File: config.mk
export PLATFORM = asap7
export DESIGN_NAME = des_round_sequencer
export DESIGN_NICKNAME = d
export VERILOG_FILES = /design/src/rtl/des_round_sequencer.sv
export SDC_FILE = /design/constraint.sdc
export NUM_CORES = 1
export LEC_CHECK = 0
export ABC_AREA = 1
export BUFFER_PORTS_ARGS = -buffer_cell BUFx2_ASAP7_75t_R
export CAP_MARGIN = 20
export CELL_PAD_IN_SITES_DETAIL_PLACEMENT = 1
export CELL_PAD_IN_SITES_GLOBAL_PLACEMENT = 2
export CORE_MARGIN = 1
export CORE_UTILIZATION = 32
export CORNER = WC
export CTS_CLUSTER_DIAMETER = 15
export DETAILED_ROUTE_END_ITERATION = 12
export GPL_TIMING_DRIVEN = 1
export PLACE_DENSITY_LB_ADDON = 0.1
export SYNTH_ARGS = -nofsm -noshare
export SYNTH_HDL_FRONTEND = slang
export SYNTH_SLANG_ARGS = --single-unit
export TNS_END_PERCENT = 5
File: constraint.sdc
# times in ps, capacitances in fF
create_clock -name clk -period 560 [get_ports clk]
set_clock_uncertainty 10 [all_clocks]
set_input_delay 112 -clock clk [delete_from_list [all_inputs] [get_ports clk]]
set_output_delay 112 -clock clk [all_outputs]
set_load 5 [all_outputs]
File: src/rtl/des_round_sequencer.sv
`default_nettype none
// ============================================================================
// Module   : des_round_sequencer
// Brief    : Control FSM for an iterative DES datapath: load, 16 Feistel
//            rounds with key-schedule rotate control, final swap/FP, and a
//            ready/valid result handshake.
//            Optional feature macro: DES_SEQ_ABORT_EN (abort in ROUND/FINAL).
// Revision : 1.0 - initial release
// ============================================================================
module des_round_sequencer (
    input  logic       clk,
    input  logic       rst,
    input  logic       in_valid,
    input  logic       in_decrypt,
    output logic       in_ready,
    output logic       out_valid,
    input  logic       out_ready,
    input  logic       abort,
    output logic       busy,
    output logic       dp_load,
    output logic       dp_round_en,
    output logic [3:0] dp_round,
    output logic [1:0] dp_shift,
    output logic       dp_dir,
    output logic       dp_final
);

    localparam logic [1:0] c_st_idle    = 2'd0;
    localparam logic [1:0] c_st_round   = 2'd1;
    localparam logic [1:0] c_st_final   = 2'd2;
    localparam logic [1:0] c_st_done    = 2'd3;
    localparam logic [3:0] c_last_round = 4'd15;

    logic [1:0] r_state;
    logic [1:0] w_state_nxt;
    logic [3:0] r_round;
    logic [3:0] w_round_nxt;
    logic       r_mode;
    logic       w_mode_nxt;
    logic       w_abort;

`ifdef DES_SEQ_ABORT_EN
    // Abort only cancels work in flight; IDLE and DONE are unaffected.
    assign w_abort = abort & ((r_state == c_st_round) | (r_state == c_st_final));
`else
    logic w_unused_abort;
    assign w_unused_abort = abort;
    assign w_abort        = 1'b0;
`endif

    // Decrypt runs the key schedule backwards: no rotate before round 0,
    // then right rotates mirroring the encrypt left-rotate amounts.
    function automatic logic [1:0] f_key_shift(input logic dec, input logic [3:0] rnd);
        logic [1:0] sh;
        case (rnd)
            4'd0:                sh = dec ? 2'd0 : 2'd1;
            4'd1, 4'd8, 4'd15:   sh = 2'd1;
            default:             sh = 2'd2;
        endcase
        return sh;
    endfunction

    always_ff @(posedge clk) begin
        if (rst) begin
            r_state <= c_st_idle;
            r_round <= 4'd0;
            r_mode  <= 1'b0;
        end else begin
            r_state <= w_state_nxt;
            r_round <= w_round_nxt;
            r_mode  <= w_mode_nxt;
        end
    end

    always_comb begin
        w_state_nxt = r_state;
        w_round_nxt = r_round;
        w_mode_nxt  = r_mode;
        in_ready    = 1'b0;
        out_valid   = 1'b0;
        busy        = 1'b0;
        dp_load     = 1'b0;
        dp_round_en = 1'b0;
        dp_round    = 4'd0;
        dp_shift    = 2'd0;
        dp_dir      = r_mode;
        dp_final    = 1'b0;

        case (r_state)
            c_st_idle: begin
                in_ready = 1'b1;
                // A request presented during reset must not start the datapath.
                if (in_valid && !rst) begin
                    dp_load     = 1'b1;
                    w_mode_nxt  = in_decrypt;
                    w_round_nxt = 4'd0;
                    w_state_nxt = c_st_round;
                end
            end
            c_st_round: begin
                busy        = 1'b1;
                dp_round_en = 1'b1;
                dp_round    = r_round;
                dp_shift    = f_key_shift(r_mode, r_round);
                if (w_abort) begin
                    w_round_nxt = 4'd0;
                    w_state_nxt = c_st_idle;
                end else if (r_round == c_last_round) begin
                    w_round_nxt = 4'd0;
                    w_state_nxt = c_st_final;
                end else begin
                    w_round_nxt = r_round + 4'd1;
                end
            end
            c_st_final: begin
                busy        = 1'b1;
                dp_final    = 1'b1;
                w_state_nxt = w_abort ? c_st_idle : c_st_done;
            end
            c_st_done: begin
                busy      = 1'b1;
                out_valid = 1'b1;
                if (out_ready) begin
                    w_state_nxt = c_st_idle;
                end
            end
            default: begin
                w_state_nxt = c_st_idle;
                w_round_nxt = 4'd0;
            end
        endcase
    end

endmodule
`default_nettype wire

Yosys cells after proc, flatten, opt, wreduce, memory -nomap -nowiden. Index checks and enable logic that the tools add are counted. W data, S select, Z words.

Register bits after elaboration: 7. Input bits: 6. Output and inout port bits: 13. Word-level logic and storage cells: 41.

Add/sub/neg operators: 1. Equality and inequality tests: 9. Multiplexer cells: 18. Reductions and logical operators: 10.

Operator list (number): $mux W4 (3); $eq A4 B4 Y1 const B (2); $mux W1 (8); $mux W2 (4); $pmux W2 S4 (1); $pmux W4 S2 (1); $ne A2 B2 Y1 const B (3); $reduce_or A3 Y1 (2); $add A4 B1 Y4 const B (1); $eq A2 B2 Y1 const B (2); $eq A4 B1 Y1 const B (1); $logic_not A4 Y1 (1); $pmux W2 S2 (1); $reduce_and A2 Y1 (2); $reduce_and A3 Y1 (1); $eq A2 B1 Y1 const B (1); $logic_not A2 Y1 (1); $reduce_bool A2 Y1 (1); $logic_and A1 B1 Y1 (1); $logic_not A1 Y1 (1).

Logic depth before layout (Yosys ltp). Gate-level depths: netlist of the first run.

Depth in word-level cells: 4. Mapped depth: 6. Mapped depth without buffers: 6.

Worst setup path before layout of the first run. OpenSTA, ideal clock, no wires.

Kind: reg2out. From: reg r_state[0]. To: out dp_shift[1]. Arrival: 285.1 ps. Data required time: 438.0 ps. Path slack: 152.9 ps. Stages on the path, launching flop included: 6. Buffers on the path: 0. Path through: DFFHQNx1 > INVx3 > NAND2x2 > AOI21x1 > INVx2 > NOR3x1.

Word-level cells in the longest chain between the ends: 2.

RTL lines: start: declaration (line 34) `logic [1:0] r_state;`; start signal: assignment (line 65) `r_state <= c_st_idle;`; start signal: assignment (line 69) `r_state <= w_state_nxt;`; $eq A2 B1 Y1 (line 89) `case (r_state)`; $mux W2 (line 89); end: declaration (line 23) `output logic [1:0] dp_shift,`.

Every way passes these cells.

Worst setup path after layout of the first run. Ends and elaborated chain as after synthesis.

==> results of run 1 <==
-- cells in the final DEF, fill, tap and decap left out, drive strengths merged --
master,n
NOR2,12
BUF,22
DFFHQN,7
NOR3,1
OAI21,4
INV,14
OA21,4
AND3,2
AND2,1
NAND2,12
AOI21,7
AO21,3
AOI22,1
-- critical path: cells and delay by family (launching register included) --
family | cells | cell delay [ps]
DFF | 1 | 111
and+or+nand+nor | 2 | 70
AOI/OAI and AO/OA | 1 | 44
buffers and inverters | 3 | 108
-- metal layers --
layer  vias to the layer above  routed length (microns)  part of all wire
M1                         256                        -                 -
M5                           0                        9             0.062
M3                          23                       60              0.41
M6                           0                        0                 0
M7                           -                        0                 0
M2                         313                       65              0.45
M4                          10                        9             0.062
-- metrics by stage --
step / instances / worst slack [ps] / area [sq um] / util
2_1_floorplan: 69 / 152.9 / 7.786 / -
3_3_place_gp: 120 / 108.0 / 9.944 / 0.4458
3_5_place_dp: 120 / 107.6 / 9.944 / 0.4458
4_1_cts: 124 / 42.82 / 10.24 / 0.4588
5_1_grt: 124 / 28.15 / 10.24 / 0.4588
6_report: 124 / 47.60 / 10.24 / 0.4588
-- state kept, by name, indices dropped and copies added (netlist names) --
signal / count
dp_dir: 1
r_state: 2
r_round: 4
-- kinds of logic after synthesis --
kind of cell,Yosys count
simple gates,28
flops,7
buf+inv,15
compound gates,19
-- final cells by class --
type	instances	area, sq um
Timing Repair Buffer	18	1.312
Sequential cell	7	2.041
Fill cell	176	12.07
Clock buffer	4	0.2916
Multi-Input combinational cell	47	4.913
Inverter	14	0.6853
Tap cell	34	0.9914
-- worst paths after layout --
check	cells past startpoint	endpoint	start	slack [ps]
max	6	dp_shift[1]	r_state[0]	48
min	2	r_round[3]	rst	69
max reg2reg	6	r_state[1]	r_state[0]	225
min reg2reg	2	dp_dir	dp_dir	105
-- power breakdown --
group | switching [mW] | internal, mW
Combinational | 0.0128 | 0.00673
Sequential | 0.00136 | 0.0133
Clock | 0.00440 | 0.00559
==> run metrics, run 1 <==
Site Rows 17; area leader, netlist DFFHQNx1; synthesized cell area 7.786 sq um; Die X-Extent 6.932 microns; Tcrit/Tclk final 0.9150; final WL 145 microns; CTS tree done; Die Ht 6.932 microns; Final #Nets 97; final slew viol count 0; Global Route M3 Usage 0.06908; Worst Path Arrival just under 400 ps; Final min period 512.4 ps; Vias between 600 and 700; 1st-pass router iterations 1; Post-synth top cells 10 x INVx1, 10 x NOR2x1, 9 x NAND2x1; diodes inserted 0; Mapped Nets 75; WL/cell 1.169 microns; PD cells 4326 nW/um^2; Mapped Cells 69; total power roughly 0.044 mW; H-tree levels 1; Max-cap violations 0; drt initial violations 0; post-synthesis compound-gate area fraction 0.2697; CTS Buf Count 3; XOR/XNOR Fraction of Synth Area 0; Placeable Area 22.31 sq um; worst skew pair latency about 56 ps; hold_ws 69.14 ps; Initial Util 0.3490; Final ANT Viol Nets 0; WP data required 438 ps; post_cts resized 0; pin count of the biggest net entering global routing 10; grt peak-use layer M2; setup TNS 0 ps; global-route wire length before repair 246 microns; Hold Fails Final Rpt 0; startpoint class of the critical path flip-flop; Static Leak about 120 nW; M4 GRT Util 0.009434; routed vias/inst just under 5; Critical Path Max Stage Delay 111 ps; gpl congestion 0.4708; post-synthesis adder-cell area fraction 0; crit path max fanout 9; clock sinks 7; Seq/Total Area, Yosys 0.2622; Worst Setup End Kind primary output; Max IR drop VDD 1611 uV; CTS max path bufs 2; Distinct cells, synth 17; Setup CP Type flip-flop to primary output; CTS root buffer BUFx2; Simple-Gate Fraction of Synth Area 0.3614; ys async rst share 0; share of cells above drive strength 1 0.4000; combinational family with the most area after synthesis simple AND/OR/NAND/NOR gates; Setup Fix Bufs, Post-CTS 0; Hold Crit Class primary input to flip-flop; Layout area overhead 31.46%; DR DRC count 0; synth top area cells DFFHQNx1 26%, NOR2x1 11%, AOI21x1 10%; Worst-path clk slew between 20 and 25 ps; status complete, no violations; Warnings, synthesis 1; DP HPWL 125.6 microns; post-synth top area share 0.2622; M2 global-route usage 0.08897; Slew headroom 0.7166; vias in the first global route 603; Port Buffers 17; Slowest cell on crit path DFFHQNx1; CP Cell Sequence INVx3 -> NAND2x2 -> AOI21x1 -> INVx2 -> NOR3x1 -> BUFx2; Worst-Margin Slew just over 90 ps; final setup fails 0; fmax 1952 MHz; unrepaired setup endpoints after global routing no; IO Count 19; ys flop type DFFHQNx1; Hold Buf Count CTS 0; GRT Total Usage 0.04090; DIE AREA 48.05 sq um; Yosys reg bits 7; Syn Area/Cell 0.1128 sq um; GRT overflow 0
Note: power is estimated with default switching activity, not from simulation.
==> inputs of run 2 (changes only) <==
--- a/config.mk
+++ b/config.mk
@@ -17,6 +17,7 @@
 export DETAILED_ROUTE_END_ITERATION = 12
 export GPL_TIMING_DRIVEN = 1
 export PLACE_DENSITY_LB_ADDON = 0.1
+export RECOVER_POWER = 50
 export SYNTH_ARGS = -nofsm -noshare
 export SYNTH_HDL_FRONTEND = slang
 export SYNTH_SLANG_ARGS = --single-unit
==> run 2 against run 1 <==
First-iteration DRC count did not move. Register-to-register slack lost 11 ps. Fmax is 2.0% lower. Cell count is the same. Wire length increased by 0.69%. Critical path type unchanged. Critical endpoint unchanged. Largest cell class unchanged. Largest power group unchanged.
==> run metrics, run 2 (synthesis gave the netlist of run 1 again) <==
Final min period between 500 and 600 ps; Static Leak 117.2 nW; Die Ht approximately 6.9 microns; most frequent cells in the layout 22 x BUFx2, 12 x INVx1, 11 x NOR2x1, 9 x NAND2x1; Die X-Extent 6.932 microns; GRT overflow 0; Worst path top cell family by delay buffers and inverters; status complete, no violations; final slew viol count 0; cell area after layout roughly 10 sq um; CTS root buffer BUFx2; Worst Path Arrival 401 ps; final setup fails 0; 1st-pass router iterations 1; max reg flops 4; CTS Buf Count 3; Port Buffers 17; CP Cell Sequence INVx3 -> NAND2x2 -> AOI21x1 -> INVx1 -> NOR3x1 -> BUFx2; vias in the first global route 603; diodes inserted 0; startpoint class of the critical path flip-flop; Tcrit/Tclk final 0.9335; Worst Setup End Kind primary output; final core occ 0.4549; H-tree levels 1; GRT Total Usage 0.04090; Placed Instances 120; Hold Buf Count CTS 0; unrepaired setup endpoints after global routing no; Final #Nets 97; Cell Int Power 0.02550 mW; combinational power share 0.440; setup TNS 0 ps; PD cells 4332 nW/um^2; IO Count 19; CTS max path bufs 2; non-filler cells, final 124; gpl congestion 0.4708; Layout area overhead 30.33%; Worst-Margin Slew 95.70 ps; Sw Pwr 0.01834 mW; drt initial violations 0; worst skew pair latency 56 ps; Final ANT Viol Nets 0; Max IR drop VDD 1606 uV; Setup Fix Bufs, Post-CTS 0; CTS tree done; Slew headroom 0.7009; DR DRC count 0; Placed Area 9.944 sq um; Hold Fails Final Rpt 0; Biggest register r_round; Placeable Area 22.31 sq um; Slowest cell on crit path DFFHQNx1; routed vias/inst 4.855; share of cells above drive strength 1 0.3667; most common cell after layout, fill and taps aside BUFx2; Site Rows 17; pin count of the biggest net entering global routing 10; Critical Path Max Stage Delay 111 ps; Clock Power Share 0.227; crit path max fanout 9; Hold Crit Class primary input to flip-flop; Initial Util 0.3490; Setup CP Type flip-flop to primary output; DP HPWL 125.6 microns; hold_ws 67.00 ps; CP bufs+invs 3; Vias ~600; fmax between 1500 and 2000 MHz; Max-cap violations 0; Worst-path clk slew 25 ps; WP data required ~440 ps; post_cts resized 0; clock sinks 7; sw frac 0.4172; Flop pwr share 0.333; WL/cell between 1 and 1.5 microns; final WL 146 microns; DIE AREA about 48 sq um; global-route wire length before repair 246 microns
## run 2: cell count changes in the layout (fill, tap and decap cells not counted)
cell,change
NOR2x2,-1
INVx2,-2
NOR2x1,+1
INVx1,+2
## run 2: layout make-up
cell class | instances | area, sq um
Timing Repair Buffer | 18 | 1.312
Fill cell | 178 | 12.16
Clock buffer | 4 | 0.2916
Tap cell | 34 | 0.9914
Multi-Input combinational cell | 47 | 4.855
Inverter | 14 | 0.6561
Sequential cell | 7 | 2.041
## run 2: per-stage QoR
| step | power, mW | setup WS, ps |
|---|---|---|
| finish | 0.04396 | 37.24 |
| detailed placement | 0.03496 | 107.6 |
| CTS | 0.04490 | 42.82 |
| floorplan | 0.03129 | 152.9 |
| global placement | 0.03489 | 108.0 |
| global route | 0.04588 | 16.54 |
## run 2: layer usage
layer  track usage  wire (microns)
M2         0.08897              65
M3         0.06908              61
M4        0.009434               9
M5         0.03503               9
M6               0               0
M7               0               0
## run 2: worst register-to-register path, delay by kind of cell, from the launching register on
kind                   cells  stage delay (ps)
flip-flops                 1              111
AND/OR/NAND/NOR            3               95
buffers and inverters      2               71
AO/OA/AOI/OAI              1               42
## run 2: final timing paths
| kind | start | endpoint | slack, ps | cells past startpoint |
|---|---|---|---|---|
| worst min-delay path | rst | r_round[3] | 67 | 2 |
| worst max-delay path | r_state[0] | dp_shift[1] | 37 | 6 |
| worst min register to register | dp_dir | dp_dir | 105 | 2 |
| worst max register to register | r_state[0] | r_state[1] | 214 | 6 |
## run 2: power groups by stage
stage | logic, mW | clock network [mW] | registers (mW)
after floorplan | 0.0165 | 0 | 0.0148
after global placement | 0.0199 | 0 | 0.0150
after detailed placement | 0.0199 | 0 | 0.0150
after CTS | 0.0200 | 0.0103 | 0.0147
after global routing | 0.0203 | 0.0109 | 0.0147
final | 0.0193 | 0.00999 | 0.0146
==> inputs of run 3 (changes only) <==
--- a/config.mk
+++ b/config.mk
@@ -5,13 +5,12 @@
 export SDC_FILE = /design/constraint.sdc
 export NUM_CORES = 1
 export LEC_CHECK = 0
-export ABC_AREA = 1
 export BUFFER_PORTS_ARGS = -buffer_cell BUFx2_ASAP7_75t_R
 export CAP_MARGIN = 20
 export CELL_PAD_IN_SITES_DETAIL_PLACEMENT = 1
 export CELL_PAD_IN_SITES_GLOBAL_PLACEMENT = 2
 export CORE_MARGIN = 1
-export CORE_UTILIZATION = 32
+export CORE_UTILIZATION = 30
 export CORNER = WC
 export CTS_CLUSTER_DIAMETER = 15
 export DETAILED_ROUTE_END_ITERATION = 12
==> constraint.sdc (replaced) <==
# times in ps, capacitances in fF
create_clock -name clk -period 500 [get_ports clk]
set_clock_uncertainty 10 [all_clocks]
set_input_delay 100 -clock clk [delete_from_list [all_inputs] [get_ports clk]]
set_output_delay 100 -clock clk [all_outputs]
set_load 5 [all_outputs]
==> run 3 against run 2 <==
Sequential share of layout area grew 0.81 points. Setup slack lost 23 ps. Register-to-register slack lost 73 ps. Sequential power grew 6%. Largest power group is now sequential cells.
==> run metrics, run 3 <==
post-synth top area share 0.2627; Syn Area/Cell between 0.1 and 0.15 sq um; WP data required 390 ps; Site Rows 18; area leader, netlist DFFHQNx1; Hold Fails Final Rpt 0; Mapped Nets 73; clock sinks 7; Die X-Extent between 7 and 8 microns; DR DRC count 0; Distinct cells, synth 24; PD cells 4126 nW/um^2; share of cells above drive strength 1 0.4940; Setup Fix Bufs, Post-CTS 0; Worst-Margin Slew 144.1 ps; Die Ht 7.089 microns; WL/cell 1.378 microns; global-route wire length before repair around 280 microns; final setup fails 0; Final min period between 400 and 500 ps; # fillers 177; Worst-path clk slew ~25 ps; CTS root buffer BUFx2; drt initial violations 3; most common cell after layout, fill and taps aside BUFx2; fmax 2058 MHz; most frequent cells in the layout 23 x BUFx2, 7 x NOR2x1, 7 x DFFHQNx1, 6 x INVx1, 6 x AND3x1; max reg flops 4; crit path max fanout 6; Placeable Area 24.41 sq um; total power 0.04024 mW; synthesized cell area 7.771 sq um; IO Count 19; CTS tree done; Slowest cell on crit path DFFHQNx1; Initial Util 0.3184; routed vias/inst ~5.3; DP HPWL 127.5 microns; gpl congestion 0.4635; 1st-pass router iterations 2; CTS max path bufs 2; Final ANT Viol Nets 0; CP bufs+invs 2; M4 Wirelength 12 microns; M2 wire length 69 microns; GRT Total Usage 0.04314; Yosys reg bits 7; synth top area cells DFFHQNx1 26%, NOR2x1 7.9%, OA211x2 7.5%; Mapped Cells 67; Max IR drop VDD approximately 1300 uV; H-tree levels 1; status complete, no violations; final core occ 0.3996; CP Cell Sequence BUFx2 -> OA21x2 -> NAND2x1 -> OA21x2 -> NOR2x1 -> BUFx2; worst skew pair latency about 55 ps; Warnings, synthesis 1; setup TNS 0 ps; vias in the first global route 634; ys flop type DFFHQNx1; DIE AREA 50.25 sq um; post_cts resized 0; ys async rst share 0; Tcrit/Tclk final 0.9720; startpoint class of the critical path flip-flop; routed wl M3 76 microns; Slew headroom 0.5496; Layout area overhead 25.52%; Worst Path Arrival 376 ps; CTS Buf Count 3; Hold Crit Class primary input to flip-flop; Post-synth top cells 7 x DFFHQNx1, 7 x NOR2x1, 6 x AND3x1, 6 x INVx1, 5 x OA211x2; final WL 164 microns; unrepaired setup endpoints after global routing no; Seq/Total Area, Yosys 0.2627; Final #Nets 90; pin count of the biggest net entering global routing 11; diodes inserted 0; final slew viol count 0; Setup CP Type flip-flop to primary output; Worst Setup End Kind primary output; Port Buffers 17; Biggest register r_round; Worst path top cell family by delay flip-flops; Max-cap violations 0; GRT overflow 0; Static Leak 120.6 nW; Hold Buf Count CTS 0; Critical Path Max Stage Delay 107 ps; Vias 627
[run 3: cell count changes after synthesis, sizes merged, moves of 2 or more]
cell,previous run,this run
OR3,0,3
NOR2,12,8
OAI21,4,0
BUF,1,7
OR4,0,2
INV,14,9
AOI21,7,1
AND2,1,3
AND3,2,6
NAND2,12,5
OA211,0,5
[run 3: per-layer routing]
| metal | GRT usage | vias up | share of wire |
|---|---|---|---|
| M1 | - | 254 | - |
| M2 | 0.09485 | 328 | 0.42 |
| M3 | 0.07853 | 33 | 0.46 |
| M4 | 0.02254 | 12 | 0.073 |
| M5 | 0.01621 | 0 | 0.030 |
| M6 | 0 | 0 | 0 |
| M7 | 0 | - | 0 |
[run 3: worst register-to-register path, stage by stage (launching register included)]
cell and delay [ps]:
DFFHQNx1 137, INVx1 53, OR4x1 63, OA211x2 63, NOR2x2 15
[run 3: power by group]
part | total (mW) | leakage (nW) | internal (mW) | switching (mW)
Clock | 0.0114 | 3.77 | 0.00627 | 0.00514
Sequential | 0.0155 | 18.7 | 0.0143 | 0.00123
Combinational | 0.0133 | 98.1 | 0.00527 | 0.00796
Total | 0.0402 | 121 | 0.0258 | 0.0143
[run 3: layout make-up]
class                   instances  area (sq um)  share of cell area
inverters                       9        0.5103             0.05232
flip-flops and latches          7         2.041              0.2093
well taps                      36         1.050              0.1076
repair buffers                 19         1.385              0.1420
clock buffers                   4        0.2916             0.02990
multi-input cells              44         4.476              0.4589
[run 3: cell families after synthesis]
kind of cell	count (synthesis)	share of synthesized area
AO/OA/AOI/OAI	15	0.2214
AND/OR/NAND/NOR	29	0.3546
buffers and inverters	16	0.1614
flip-flops	7	0.2627
[run 3: path summary, 6_finish.rpt]
| path | end | startpoint | slack [ps] | cells past startpoint |
|---|---|---|---|---|
| setup / recovery | dp_shift[0] | r_round[0] | 14 | 6 |
| hold / removal | r_round[3] | rst | 70 | 2 |
| setup reg to reg | r_round[3] | r_state[1] | 141 | 4 |
| hold reg to reg | r_round[2] | r_round[0] | 124 | 2 |
[run 3: through the flow]
stage	worst slack [ps]	hold slack [ps]	area, sq um	instances
6_report	13.99	69.83	9.754	119
2_1_floorplan	107.9	97.62	7.771	67
3_5_place_dp	77.65	123.9	9.462	115
4_1_cts	12.72	71.26	9.754	119
5_1_grt	2.975	70.39	9.754	119
3_3_place_gp	80.49	122.6	9.462	115
